[src/rtl/bcd_pkg.sv]
// Shared BCD definitions: digit width, converter state encoding and digit helpers.
package bcd_pkg;

    localparam int BCD_DIGIT_W = 4;

    typedef enum logic {
        IDLE  = 1'b0,
        SHIFT = 1'b1
    } state_t;

    // A BCD digit is legal only in the range 0..9.
    function automatic logic is_valid_digit(input logic [BCD_DIGIT_W-1:0] d);
        return (d <= 4'd9);
    endfunction

    // 10^n, used at elaboration to size-check the binary output.
    function automatic longint pow10(input int n);
        longint p;
        p = 1;
        for (int i = 0; i < n; i++) begin
            p = p * 10;
        end
        return p;
    endfunction

endpackage

[src/rtl/bcd_digit_adj.sv]
// Reverse double-dabble digit correction: a digit of 8 or more after the right
// shift carried a half-ten from the digit above, so take 3 back off it.
module bcd_digit_adj
    import bcd_pkg::*;
(
    input  logic [BCD_DIGIT_W-1:0] i_d,
    output logic [BCD_DIGIT_W-1:0] o_d
);

    // Digits >= 8 never underflow when 3 is subtracted.
    always_comb begin
        o_d = i_d;
        if (i_d >= 4'd8) begin
            o_d = i_d - 4'd3;
        end
    end

endmodule

[src/rtl/bcd_to_bin_seq.sv]
// Sequential BCD-to-binary converter using reverse double-dabble. One result
// bit is produced per cycle; a valid request completes in BIN_W cycles. A
// request containing a digit above 9 is rejected immediately with err set.
module bcd_to_bin_seq
    import bcd_pkg::*;
#(
    parameter int DIGITS = 3,
    parameter int BIN_W  = 10
) (
    input  logic                        Clock,
    input  logic                        Resetn,
    input  logic                        start,
    input  logic [BCD_DIGIT_W*DIGITS-1:0] bcd_in,
    output logic [BIN_W-1:0]            bin_out,
    output logic                        busy,
    output logic                        done,
    output logic                        err
);

    localparam int     BCD_W   = BCD_DIGIT_W * DIGITS;
    localparam int     CNT_W   = $clog2(BIN_W + 1);
    localparam longint MAX_DEC = pow10(DIGITS) - 1;

    // The largest decimal input must fit in the binary output.
    if (BIN_W < 62) begin : g_width_chk
        if ((longint'(1) << BIN_W) <= MAX_DEC) begin : g_width_bad
            $error("bcd_to_bin_seq: BIN_W too small for DIGITS");
        end
    end

    state_t             r_state, w_state_nxt;
    logic [CNT_W-1:0]   r_cnt, w_cnt_nxt;
    logic [BCD_W-1:0]   r_bcd, w_bcd_nxt;
    logic [BIN_W-1:0]   r_bin, w_bin_nxt;
    logic [BIN_W-1:0]   r_bin_out, w_bin_out_nxt;
    logic               r_busy, w_busy_nxt;
    logic               r_done, w_done_nxt;
    logic               r_err, w_err_nxt;

    logic [BCD_W-1:0]   w_bcd_sh;
    logic [BCD_W-1:0]   w_bcd_adj;
    logic [BIN_W-1:0]   w_bin_sh;
    logic               w_in_ok;

    // The BCD and binary registers act as one long right-shift register.
    assign {w_bcd_sh, w_bin_sh} = {r_bcd, r_bin} >> 1;

    for (genvar g = 0; g < DIGITS; g++) begin : g_adj
        bcd_digit_adj u_adj (
            .i_d (w_bcd_sh [g*BCD_DIGIT_W +: BCD_DIGIT_W]),
            .o_d (w_bcd_adj[g*BCD_DIGIT_W +: BCD_DIGIT_W])
        );
    end

    // Request is acceptable only if every incoming digit is 0..9.
    always_comb begin
        w_in_ok = 1'b1;
        for (int i = 0; i < DIGITS; i++) begin
            if (!is_valid_digit(bcd_in[i*BCD_DIGIT_W +: BCD_DIGIT_W])) begin
                w_in_ok = 1'b0;
            end
        end
    end

    // Next-state, datapath and output decisions for the IDLE/SHIFT controller.
    always_comb begin
        w_state_nxt   = r_state;
        w_cnt_nxt     = r_cnt;
        w_bcd_nxt     = r_bcd;
        w_bin_nxt     = r_bin;
        w_bin_out_nxt = r_bin_out;
        w_busy_nxt    = r_busy;
        w_done_nxt    = 1'b0;
        w_err_nxt     = r_err;
        unique case (r_state)
            IDLE: begin
                if (start) begin
                    if (!w_in_ok) begin
                        w_done_nxt    = 1'b1;
                        w_err_nxt     = 1'b1;
                        w_bin_out_nxt = '0;
                    end else begin
                        w_bcd_nxt   = bcd_in;
                        w_bin_nxt   = '0;
                        w_cnt_nxt   = CNT_W'(BIN_W);
                        w_busy_nxt  = 1'b1;
                        w_state_nxt = SHIFT;
                    end
                end
            end
            SHIFT: begin
                w_bcd_nxt = w_bcd_adj;
                w_bin_nxt = w_bin_sh;
                w_cnt_nxt = r_cnt - CNT_W'(1);
                if (r_cnt == CNT_W'(1)) begin
                    w_bin_out_nxt = w_bin_sh;
                    w_done_nxt    = 1'b1;
                    w_err_nxt     = 1'b0;
                    w_busy_nxt    = 1'b0;
                    w_state_nxt   = IDLE;
                end
            end
            default: w_state_nxt = IDLE;
        endcase
    end

    // Control and output registers with synchronous active-low reset.
    always_ff @(posedge Clock) begin
        if (!Resetn) begin
            r_state   <= IDLE;
            r_cnt     <= '0;
            r_bin_out <= '0;
            r_busy    <= 1'b0;
            r_done    <= 1'b0;
            r_err     <= 1'b0;
        end else begin
            r_state   <= w_state_nxt;
            r_cnt     <= w_cnt_nxt;
            r_bin_out <= w_bin_out_nxt;
            r_busy    <= w_busy_nxt;
            r_done    <= w_done_nxt;
            r_err     <= w_err_nxt;
        end
    end

    // Shift-register contents are only meaningful in SHIFT, so no reset.
    always_ff @(posedge Clock) begin
        r_bcd <= w_bcd_nxt;
        r_bin <= w_bin_nxt;
    end

    assign bin_out = r_bin_out;
    assign busy    = r_busy;
    assign done    = r_done;
    assign err     = r_err;

endmodule

[config.mk]
export PLATFORM = ihp-sg13g2
export DESIGN_NAME = bcd_to_bin_seq
export DESIGN_NICKNAME = d
export VERILOG_FILES = /design/src/rtl/bcd_pkg.sv /design/src/rtl/bcd_digit_adj.sv /design/src/rtl/bcd_to_bin_seq.sv
export SDC_FILE = /design/constraint.sdc
export NUM_CORES = 1
export LEC_CHECK = 0
export ABC_AREA = 1
export BUFFER_PORTS_ARGS = -buffer_cell sg13g2_buf_2
export CORE_ASPECT_RATIO = 0.75
export CORE_MARGIN = 22
export CORE_UTILIZATION = 55
export CTS_CLUSTER_DIAMETER = 50
export DETAILED_ROUTE_END_ITERATION = 7
export PLACE_DENSITY = 0.75
export SLEW_MARGIN = 20
export SYNTH_ARGS = -nofsm -noshare
export SYNTH_HDL_FRONTEND = slang
export SYNTH_SLANG_ARGS = --single-unit
export TNS_END_PERCENT = 5
[constraint.sdc]
create_clock -name Clock -period 1.7 [get_ports Clock]
set_input_delay 0.17 -clock Clock [delete_from_list [all_inputs] [get_ports Clock]]
set_output_delay 0.17 -clock Clock [all_outputs]
set_load 0.1 [all_outputs]
==> results of run 1 <==
-- cells in the final DEF, fill, tap and decap left out --
cell type  instances
a21oi_1           16
nor2_1             7
buf_2             27
nand2_2            3
nor2_2             1
inv_1             24
buf_4              9
and3_1             1
buf_1             12
xor2_1             1
xnor2_1            1
nand3_1           17
nand2_1           56
nand4_1            4
a22oi_1            2
o21ai_1           15
inv_4              1
nand2b_1           4
dfrbpq_1          39
tiehi             39
nand3b_1           7
nor2b_1            9
nor3_1             2
inv_2              1
-- logic make-up after synthesis --
family | share of synthesized area, %
buffers and inverters | 6.79
other | 0.212
xor gates and xnor gates | 0.849
AOI/OAI and AO/OA | 8.86
and+or+nand+nor | 27.4
DFF | 55.9
-- power by group through the flow --
stage / Combinational, mW / Clock (mW) / Sequential [mW]
after floorplan: 0.180 / 0 / 1.54
after global placement: 0.294 / 0 / 1.49
after detailed placement: 0.301 / 0 / 1.49
after CTS: 0.302 / 0.396 / 1.48
after global routing: 0.340 / 0.432 / 1.49
final: 0.301 / 0.382 / 1.48
-- sequential cells by signal, summed over array words and instances (netlist names) --
register,flops
err,1
busy,1
done,1
r_bcd,12
r_cnt,4
bin_out,10
r_state,1
r_bin,9
-- final cells by class --
type,count,share of cell area (%)
Timing Repair Buffer,39,8.15
Tie cell,39,6.95
Multi-Input combinational cell,146,31.1
Inverter,25,3.52
Clock inverter,1,0.134
Sequential cell,39,46.9
Clock buffer,9,3.21
-- critical path, stage by stage, from the launching register on --
cell	delay [ns]
dfrbpq_1	0.19
inv_1	0.05
nor3_1	0.08
nand3_1	0.26
buf_1	0.18
buf_1	0.12
nand3b_1	0.06
nor2b_1	0.09
-- how the worst max path moves through the flow --
stage,from,end,slack [ns],cells after the start
floorplan,bcd_in[9],r_bcd[11],0.87,7
global placement,bcd_in[2],r_bcd[10],0.51,7
detailed placement,bcd_in[9],r_bcd[10],0.48,9
CTS,r_cnt[0],bin_out[4],0.53,7
global route,r_cnt[0],bin_out[3],0.41,7
finish,r_cnt[0],bin_out[3],0.53,7
-- routing by layer --
metal	global-route usage (%)	vias up	share of wire [%]
Metal3	9.45	8	46
Metal1	-	853	-
Metal4	0	0	1.0
Metal2	13.4	621	53
Metal5	0	-	0
==> results.cfg, run 1 <==
[global_routing]
grt_max_degree = 9
grt_usage_pct = 5.59
first_global_vias = 1600
grt_pass1_wl_mm = 9.30
gr-total-overflow = 0
antenna_found_initial = 0

[layout]
fillers = 305
stdcell_area_mm2 = 0.00407
multiInputGateArea_mm2 = 0.00127
n_antenna_cell = 0
seqCellArea_mm2 = 0.00191
syn_to_final_growth_pct = 19.2
fin_util_pct = 69.9
fin_nets = 314
final_cells = 298
drive_gt1_share_pct = 14.1

[timing]
drv_slew = 0
setup_tns_ns = 0
timing.hold.ws_ns = 0.135
clock.fmax_mhz = 857
fanout_violations = 0
setup_viol = 0
hold_viol_final = 0
setup_ws_ns = 0.533
skew_ns = 0.00386
relSlewSlack_pct = 87.4
period_share_pct = 68.7
rsz0062_at_grt = no
worst_pin_slew_ns = 0.315
fin_crit_ns = 1.17

[clock_network]
cts_resized = 0
clock-sinks = 39
cts.clk_slew.worst_paths_ns = 0.04
cts_buffer_depth = 2
cts.hold.buffers_added = 0
clkLatencyLatePin_ns = 0.22
htree_levels = 3
cts_tree = built
post-cts-setup-buffers = 0
root_buffer = buf_4
cts_buffers = 9

[yosys]
ys_seq_area_share_pct = 55.9
synth.avg_cell_area_um2 = 15.6
synthCells = 219
synth_top_area_share_pct = 55.9
yosys.cell_types.count = 25
yosysTopAreaCell = dfrbpq_1
ys_ff_latch = 39
synthTopCellsByArea = dfrbpq_1, nand2_1, nand3_1
yosys-top-cells-count = nand2_1, dfrbpq_1, inv_1
netlist_area_mm2 = 0.00342
synth_most_common_cell = nand2_1
synth_ff_type = dfrbpq_1
ys_warn_count = 1

[floorplanning]
die_y_um = 112
dieArea_mm2 = 0.0152
coreArea_mm2 = 0.00583
num_rows = 17
die_x_um = 135
nWellTaps = 0
io_pins = 28
start_util_pct = 58.6

[run]
maxCapViolCount = 0

[setup_path]
cp-start-kind = flip-flop
end_kind = flip-flop
r2r_slack_ns = 0.53
arrival_ns = 1.27
path_max_fanout = 7
critical_path_class = reg2reg
r2r_end = bin_out[3]
rr_startpoint = r_cnt[0]
rr_worst_depth = 7
worstPathRequired_ns = 1.80

[hold_path]
hp-start = bcd_in[11]
min_path_type = in2reg
hold_path_end = r_bcd[11]
holdPathStages = 3

[drt]
vias = 1482
drc_errors = 0
viasPerCell = 4.97
drt_iter0_drc = 53
route.final.wire_length_mm = 5.57
dr.pass1.iters = 4
wl_per_cell_um = 18.7
wl_metal3_mm = 2.58
wl_metal4_um = 56
ant_nets = 0
wl_metal2_mm = 2.93

[power_and_ir_drop]
pwr-share-seq_pct = 68.4
power.share.clock_pct = 17.7
ir_worst_vdd_mv = 4.47
combPwrFrac_pct = 13.9
p_leak_nw = 125
p_per_area_mw_per_mm2 = 531
p_sw_mw = 0.442
swShare_pct = 20.4
power_mw = 2.16
p_int_mw = 1.72

[placement]
dp_cells = 288
portBuffers = 27
globalplace.congestion = 0.486
pre_cts_ws_ns = 0.479
dpl_cell_area_mm2 = 0.00394
dpl.hpwl_mm = 4.53

[run_status]
run_status = finished, final reports clean
(Power assumes the default switching activity.)
==> inputs of run 2 (changes only) <==
--- a/config.mk
+++ b/config.mk
@@ -5,14 +5,14 @@
 export SDC_FILE = /design/constraint.sdc
 export NUM_CORES = 1
 export LEC_CHECK = 0
-export ABC_AREA = 1
+export ABC_AREA = 0
 export BUFFER_PORTS_ARGS = -buffer_cell sg13g2_buf_2
 export CORE_ASPECT_RATIO = 0.75
 export CORE_MARGIN = 22
-export CORE_UTILIZATION = 55
+export CORE_UTILIZATION = 51
 export CTS_CLUSTER_DIAMETER = 50
 export DETAILED_ROUTE_END_ITERATION = 7
-export PLACE_DENSITY = 0.75
+export PLACE_DENSITY = 0.73
 export SLEW_MARGIN = 20
 export SYNTH_ARGS = -nofsm -noshare
 export SYNTH_HDL_FRONTEND = slang
==> constraint.sdc (replaced) <==
create_clock -name Clock -period 1 [get_ports Clock]
set_input_delay 0.1 -clock Clock [delete_from_list [all_inputs] [get_ports Clock]]
set_output_delay 0.1 -clock Clock [all_outputs]
set_load 0.1 [all_outputs]
==> results.cfg, run 2 <==
[global_routing]
grt_max_degree = 9
grt_usage_pct = 5.22
grt_pass1_wl_mm = 8.91
first_global_vias = 1515
gr-total-overflow = 0
antenna_found_initial = 0

[floorplanning]
coreArea_mm2 = 0.00637
die_x_um = 138
dieArea_mm2 = 0.0158
start_util_pct = 53.0
nWellTaps = 0
num_rows = 18
die_y_um = 114
io_pins = 28

[layout]
stdcell_area_mm2 = 0.00419
layout_common_cells = tiehi, dfrbpq_1, nand2_1
fin_nets = 306
mostFrequentLayoutCell = tiehi
final_cells = 290
n_antenna_cell = 0
drive_gt1_share_pct = 17.2
largest-register = r_bcd
syn_to_final_growth_pct = 24.0
largest_register_ffs = 12

[setup_path]
arrival_ns = 1.08
cp_cell_sequence = nand3b_1 -> nor4_2 -> buf_8 -> nand2_1 -> o21ai_1
slowest_stage = nor4_2
cp_top_family = simple AND/OR/NAND/NOR gates
slowest_delay_ns = 0.27
end_kind = flip-flop
path_max_fanout = 8
critical_path_class = reg2reg
worstPathRequired_ns = 1.09
path_buf_inv = 1
cp-start-kind = flip-flop

[drt]
drt_iter0_drc = 63
route.final.wire_length_mm = 5.44
drc_errors = 0
ant_nets = 0
wl_per_cell_um = 18.8
viasPerCell = 5.15
dr.pass1.iters = 4
vias = 1494

[clock_network]
cts.clk_slew.worst_paths_ns = 0.04
cts_buffer_depth = 2
clock-sinks = 39
htree_levels = 3
cts_tree = built
root_buffer = buf_4
clkLatencyLatePin_ns = 0.22
cts_buffers = 9
cts.hold.buffers_added = 0

[placement]
portBuffers = 27
globalplace.congestion = 0.476
dp_cells = 275
dpl.hpwl_mm = 4.29
dpl_cell_area_mm2 = 0.00398

[timing]
rsz0062_at_grt = yes
drv_slew = 0
relSlewSlack_pct = 90.9
fanout_violations = 0
hold_viol_final = 0
worst_pin_slew_ns = 0.229
fin_crit_ns = 0.992
timing.hold.ws_ns = 0.0600
skew_ns = 0.00445
period_share_pct = 99.2
clock.fmax_mhz = 1010
setup_viol = 0

[yosys]
synth_most_common_cell = dfrbpq_1
synthTopCellsByArea = dfrbpq_1, nand2_1, o21ai_1
ys_ff_latch = 39
synthCells = 197
ys_warn_count = 1
yosys-top-cells-count = dfrbpq_1, nand2_1, o21ai_1
synth_ff_type = dfrbpq_1
ys_seq_area_share_pct = 56.6
yosys.cell_types.count = 28
yosysTopAreaCell = dfrbpq_1
synth_top_area_share_pct = 56.6
synth.avg_cell_area_um2 = 17.1
netlist_area_mm2 = 0.00337

[power_and_ir_drop]
p_per_area_mw_per_mm2 = 890
ir_worst_vdd_mv = 7.68
p_leak_nw = 156
power_mw = 3.73

[hold_path]
min_path_type = in2reg

[run_status]
run_status = finished, final reports clean

[run]
maxCapViolCount = 0
run 2: changes by cell type in the layout (fill, tap and decap cells not counted), moves of 3 or more:
cell and change:
o21ai_1 +11, buf_2 +3, nor2b_1 -4, a22oi_1 +6, inv_1 -8, nand2_1 -21, a221oi_1 +5, nand3_1 -15
buf_1 +10, nand4_1 -3, nand3b_1 -6, mux2_1 +4, xnor2_1 +4
run 2: kinds of logic after synthesis:
logic type             Yosys count  synth area share, %
buffers and inverters           26                 6.13
AND/OR/NAND/NOR                 65                 15.9
multiplexers                     4                 2.15
flip-flops                      39                 56.6
XOR/XNOR                         6                 2.58
AO/OA/AOI/OAI                   56                 16.4
other                            1                0.215
run 2: timing repair:
action | 4_1_cts | 5_1_grt
gates resized for setup | 2 | 8
pin swaps | 0 | 4
setup endpoints to repair | 4 | 17
setup buffers | 0 | 5
run 2: final timing paths:
check | from | to | slack [ns] | cells after the start
setup / recovery | r_cnt[3] | bin_out[2] | 0.008 | 5
setup reg to reg | r_cnt[3] | bin_out[2] | 0.008 | 5
hold reg to reg | r_bin[1] | bin_out[0] | 0.29 | 2
hold / removal | bcd_in[11] | r_bcd[11] | 0.06 | 3
run 2: layout make-up:
| type | count | area (um^2) |
|---|---|---|
| Fill cell | 326 | 2180 |
| Sequential cell | 39 | 1910 |
| Multi-Input combinational cell | 131 | 1260 |
| Timing Repair Buffer | 56 | 508 |
| Tie cell | 39 | 283 |
| Clock buffer | 9 | 131 |
| Inverter | 15 | 81.6 |
| Clock inverter | 1 | 5.44 |
run 2: through the flow:
stage | utilization [%] | setup TNS, ns | setup WS (ns)
global route | 65.7 | -0.613 | -0.0693
floorplan | - | 0 | 0.0818
finish | 65.7 | 0 | 0.00800
CTS | 64.8 | 0 | 0.0157
global placement | 62.5 | -0.111 | -0.0195
detailed placement | 62.5 | -0.417 | -0.0529
run 2: worst register-to-register path, stage by stage, from the launching register on:
cell	delay, ns
dfrbpq_2	0.19
nand3b_1	0.16
nor4_2	0.27
buf_8	0.15
nand2_1	0.06
o21ai_1	0.04
run 2: where the power goes:
group	internal, mW	switching (mW)	total [mW]
sequential	2.42	0.126	2.55
combinational	0.257	0.266	0.523
clock	0.332	0.324	0.656
total	3.01	0.716	3.73
run 2: per-layer routing:
| layer | wire, um | GRT usage [%] | share of wire [%] |
|---|---|---|---|
| Metal3 | 2210 | 7.58 | 41 |
| Metal5 | 0 | 0 | 0 |
| Metal2 | 3090 | 14.4 | 57 |
| Metal4 | 143 | 0 | 2.6 |
==> inputs of run 3 (changes only) <==
--- a/config.mk
+++ b/config.mk
@@ -9,10 +9,10 @@
 export BUFFER_PORTS_ARGS = -buffer_cell sg13g2_buf_2
 export CORE_ASPECT_RATIO = 0.75
 export CORE_MARGIN = 22
-export CORE_UTILIZATION = 51
+export CORE_UTILIZATION = 56
 export CTS_CLUSTER_DIAMETER = 50
 export DETAILED_ROUTE_END_ITERATION = 7
-export PLACE_DENSITY = 0.73
+export PLACE_DENSITY = 0.76
 export SLEW_MARGIN = 20
 export SYNTH_ARGS = -nofsm -noshare
 export SYNTH_HDL_FRONTEND = slang
==> constraint.sdc (replaced) <==
create_clock -name Clock -period 1.1 [get_ports Clock]
set_input_delay 0.11 -clock Clock [delete_from_list [all_inputs] [get_ports Clock]]
set_output_delay 0.11 -clock Clock [all_outputs]
set_load 0.1 [all_outputs]
==> results.cfg, run 3 (synthesis gave the netlist of run 2 again) <==
[run_status]
run_status = finished, final reports clean

[setup_path]
path_max_fanout = 8
cp-start-kind = flip-flop
worstPathRequired_ns = 1.20
end_kind = flip-flop
critical_path_class = reg2reg
arrival_ns = 1.12

[placement]
globalplace.congestion = 0.468
dp_cells = 270
dpl.hpwl_mm = 4.19
pre_cts_ws_ns = 0.0354
portBuffers = 27
dpl_cell_area_mm2 = 0.00392

[floorplanning]
coreArea_mm2 = 0.00574
nWellTaps = 0
dieArea_mm2 = 0.0149
num_rows = 17
io_pins = 28
die_x_um = 134
start_util_pct = 58.8
die_y_um = 111

[drt]
wl_per_cell_um = 18.8
drt_iter0_drc = 125
dr.pass1.iters = 4
ant_nets = 0
vias = 1451
route.final.wire_length_mm = 5.28
viasPerCell = 5.18
drc_errors = 0

[layout]
fin_nets = 296
largest_register_ffs = 12
largest-register = r_bcd
fillers = 281
final_cells = 280
drive_gt1_share_pct = 15.0
layout_common_cells = dfrbpq_1, tiehi, nand2_1
n_antenna_cell = 0
syn_to_final_growth_pct = 20.4
stdcell_area_mm2 = 0.00406

[clock_network]
root_buffer = buf_4
htree_levels = 3
cts_tree = built
post-cts-setup-buffers = 0
cts_buffers = 9
cts.clk_slew.worst_paths_ns = 0.04
clkLatencyLatePin_ns = 0.22
cts.hold.buffers_added = 0
cts_resized = 0
clock-sinks = 39
cts_buffer_depth = 2

[global_routing]
grt_usage_pct = 5.31
first_global_vias = 1527
grt_max_degree = 9
antenna_found_initial = 0
grt_pass1_wl_mm = 8.77
gr-total-overflow = 0

[power_and_ir_drop]
p_per_area_mw_per_mm2 = 827
power_mw = 3.36
ir_worst_vdd_mv = 7.62
p_leak_nw = 123

[timing]
setup_ws_ns = 0.0814
drv_slew = 0
skew_ns = 0.00325
fanout_violations = 0
setup_viol = 0
relSlewSlack_pct = 91.3
rsz0062_at_grt = no
period_share_pct = 92.6
worst_pin_slew_ns = 0.218
fin_crit_ns = 1.02
clock.fmax_mhz = 982
setup_tns_ns = 0
hold_viol_final = 0

[run]
maxCapViolCount = 0

[hold_path]
min_path_type = in2reg
## run 3: through the flow
step,hold slack [ns],utilization (%)
after floorplan,0.210,-
after global placement,0.275,68.4
after detailed placement,0.288,68.4
after CTS,0.0694,70.7
after global routing,0.0685,70.8
final,0.0765,70.8
## run 3: path summary, 6_finish.rpt
path	from	endpoint	slack [ns]	cells past startpoint
worst max-delay path	r_state	bin_out[6]	0.08	5
worst min-delay path	bcd_in[11]	r_bcd[11]	0.08	3
worst min register to register	r_bin[8]	r_bin[7]	0.30	2
worst max register to register	r_state	bin_out[6]	0.08	5
## run 3: cell type report
type                       instances  area [um^2]  share of cell area (%)
timing repair buffer              46          403                    9.91
tie                               39          283                    6.96
clock buffer                       9          131                    3.21
multi-input combinational        131         1250                    30.8
inverter                          15         81.6                    2.01
sequential                        39         1910                    47.0
clock inverter                     1         5.44                   0.134
## run 3: report_power, final
group | internal (mW) | total [mW] | switching (mW)
sequential | 2.20 | 2.32 | 0.116
clock | 0.302 | 0.593 | 0.291
combinational | 0.221 | 0.453 | 0.231
total | 2.72 | 3.36 | 0.638
## run 3: routing by layer
metal   global-route usage (%)  share of wire [%]  wire length, um
Metal5                       0                  0                0
Metal3                    7.69                 40             2120
Metal2                    14.4                 59             3090
Metal4                       0                1.1               59
## run 3: worst max-delay path, cell delays in order, from the launching register on
cell and delay [ns]:
dfrbpq_1 0.22, nand3b_1 0.16, o21ai_1 0.16, a21o_1 0.15, buf_4 0.14, o21ai_1 0.06
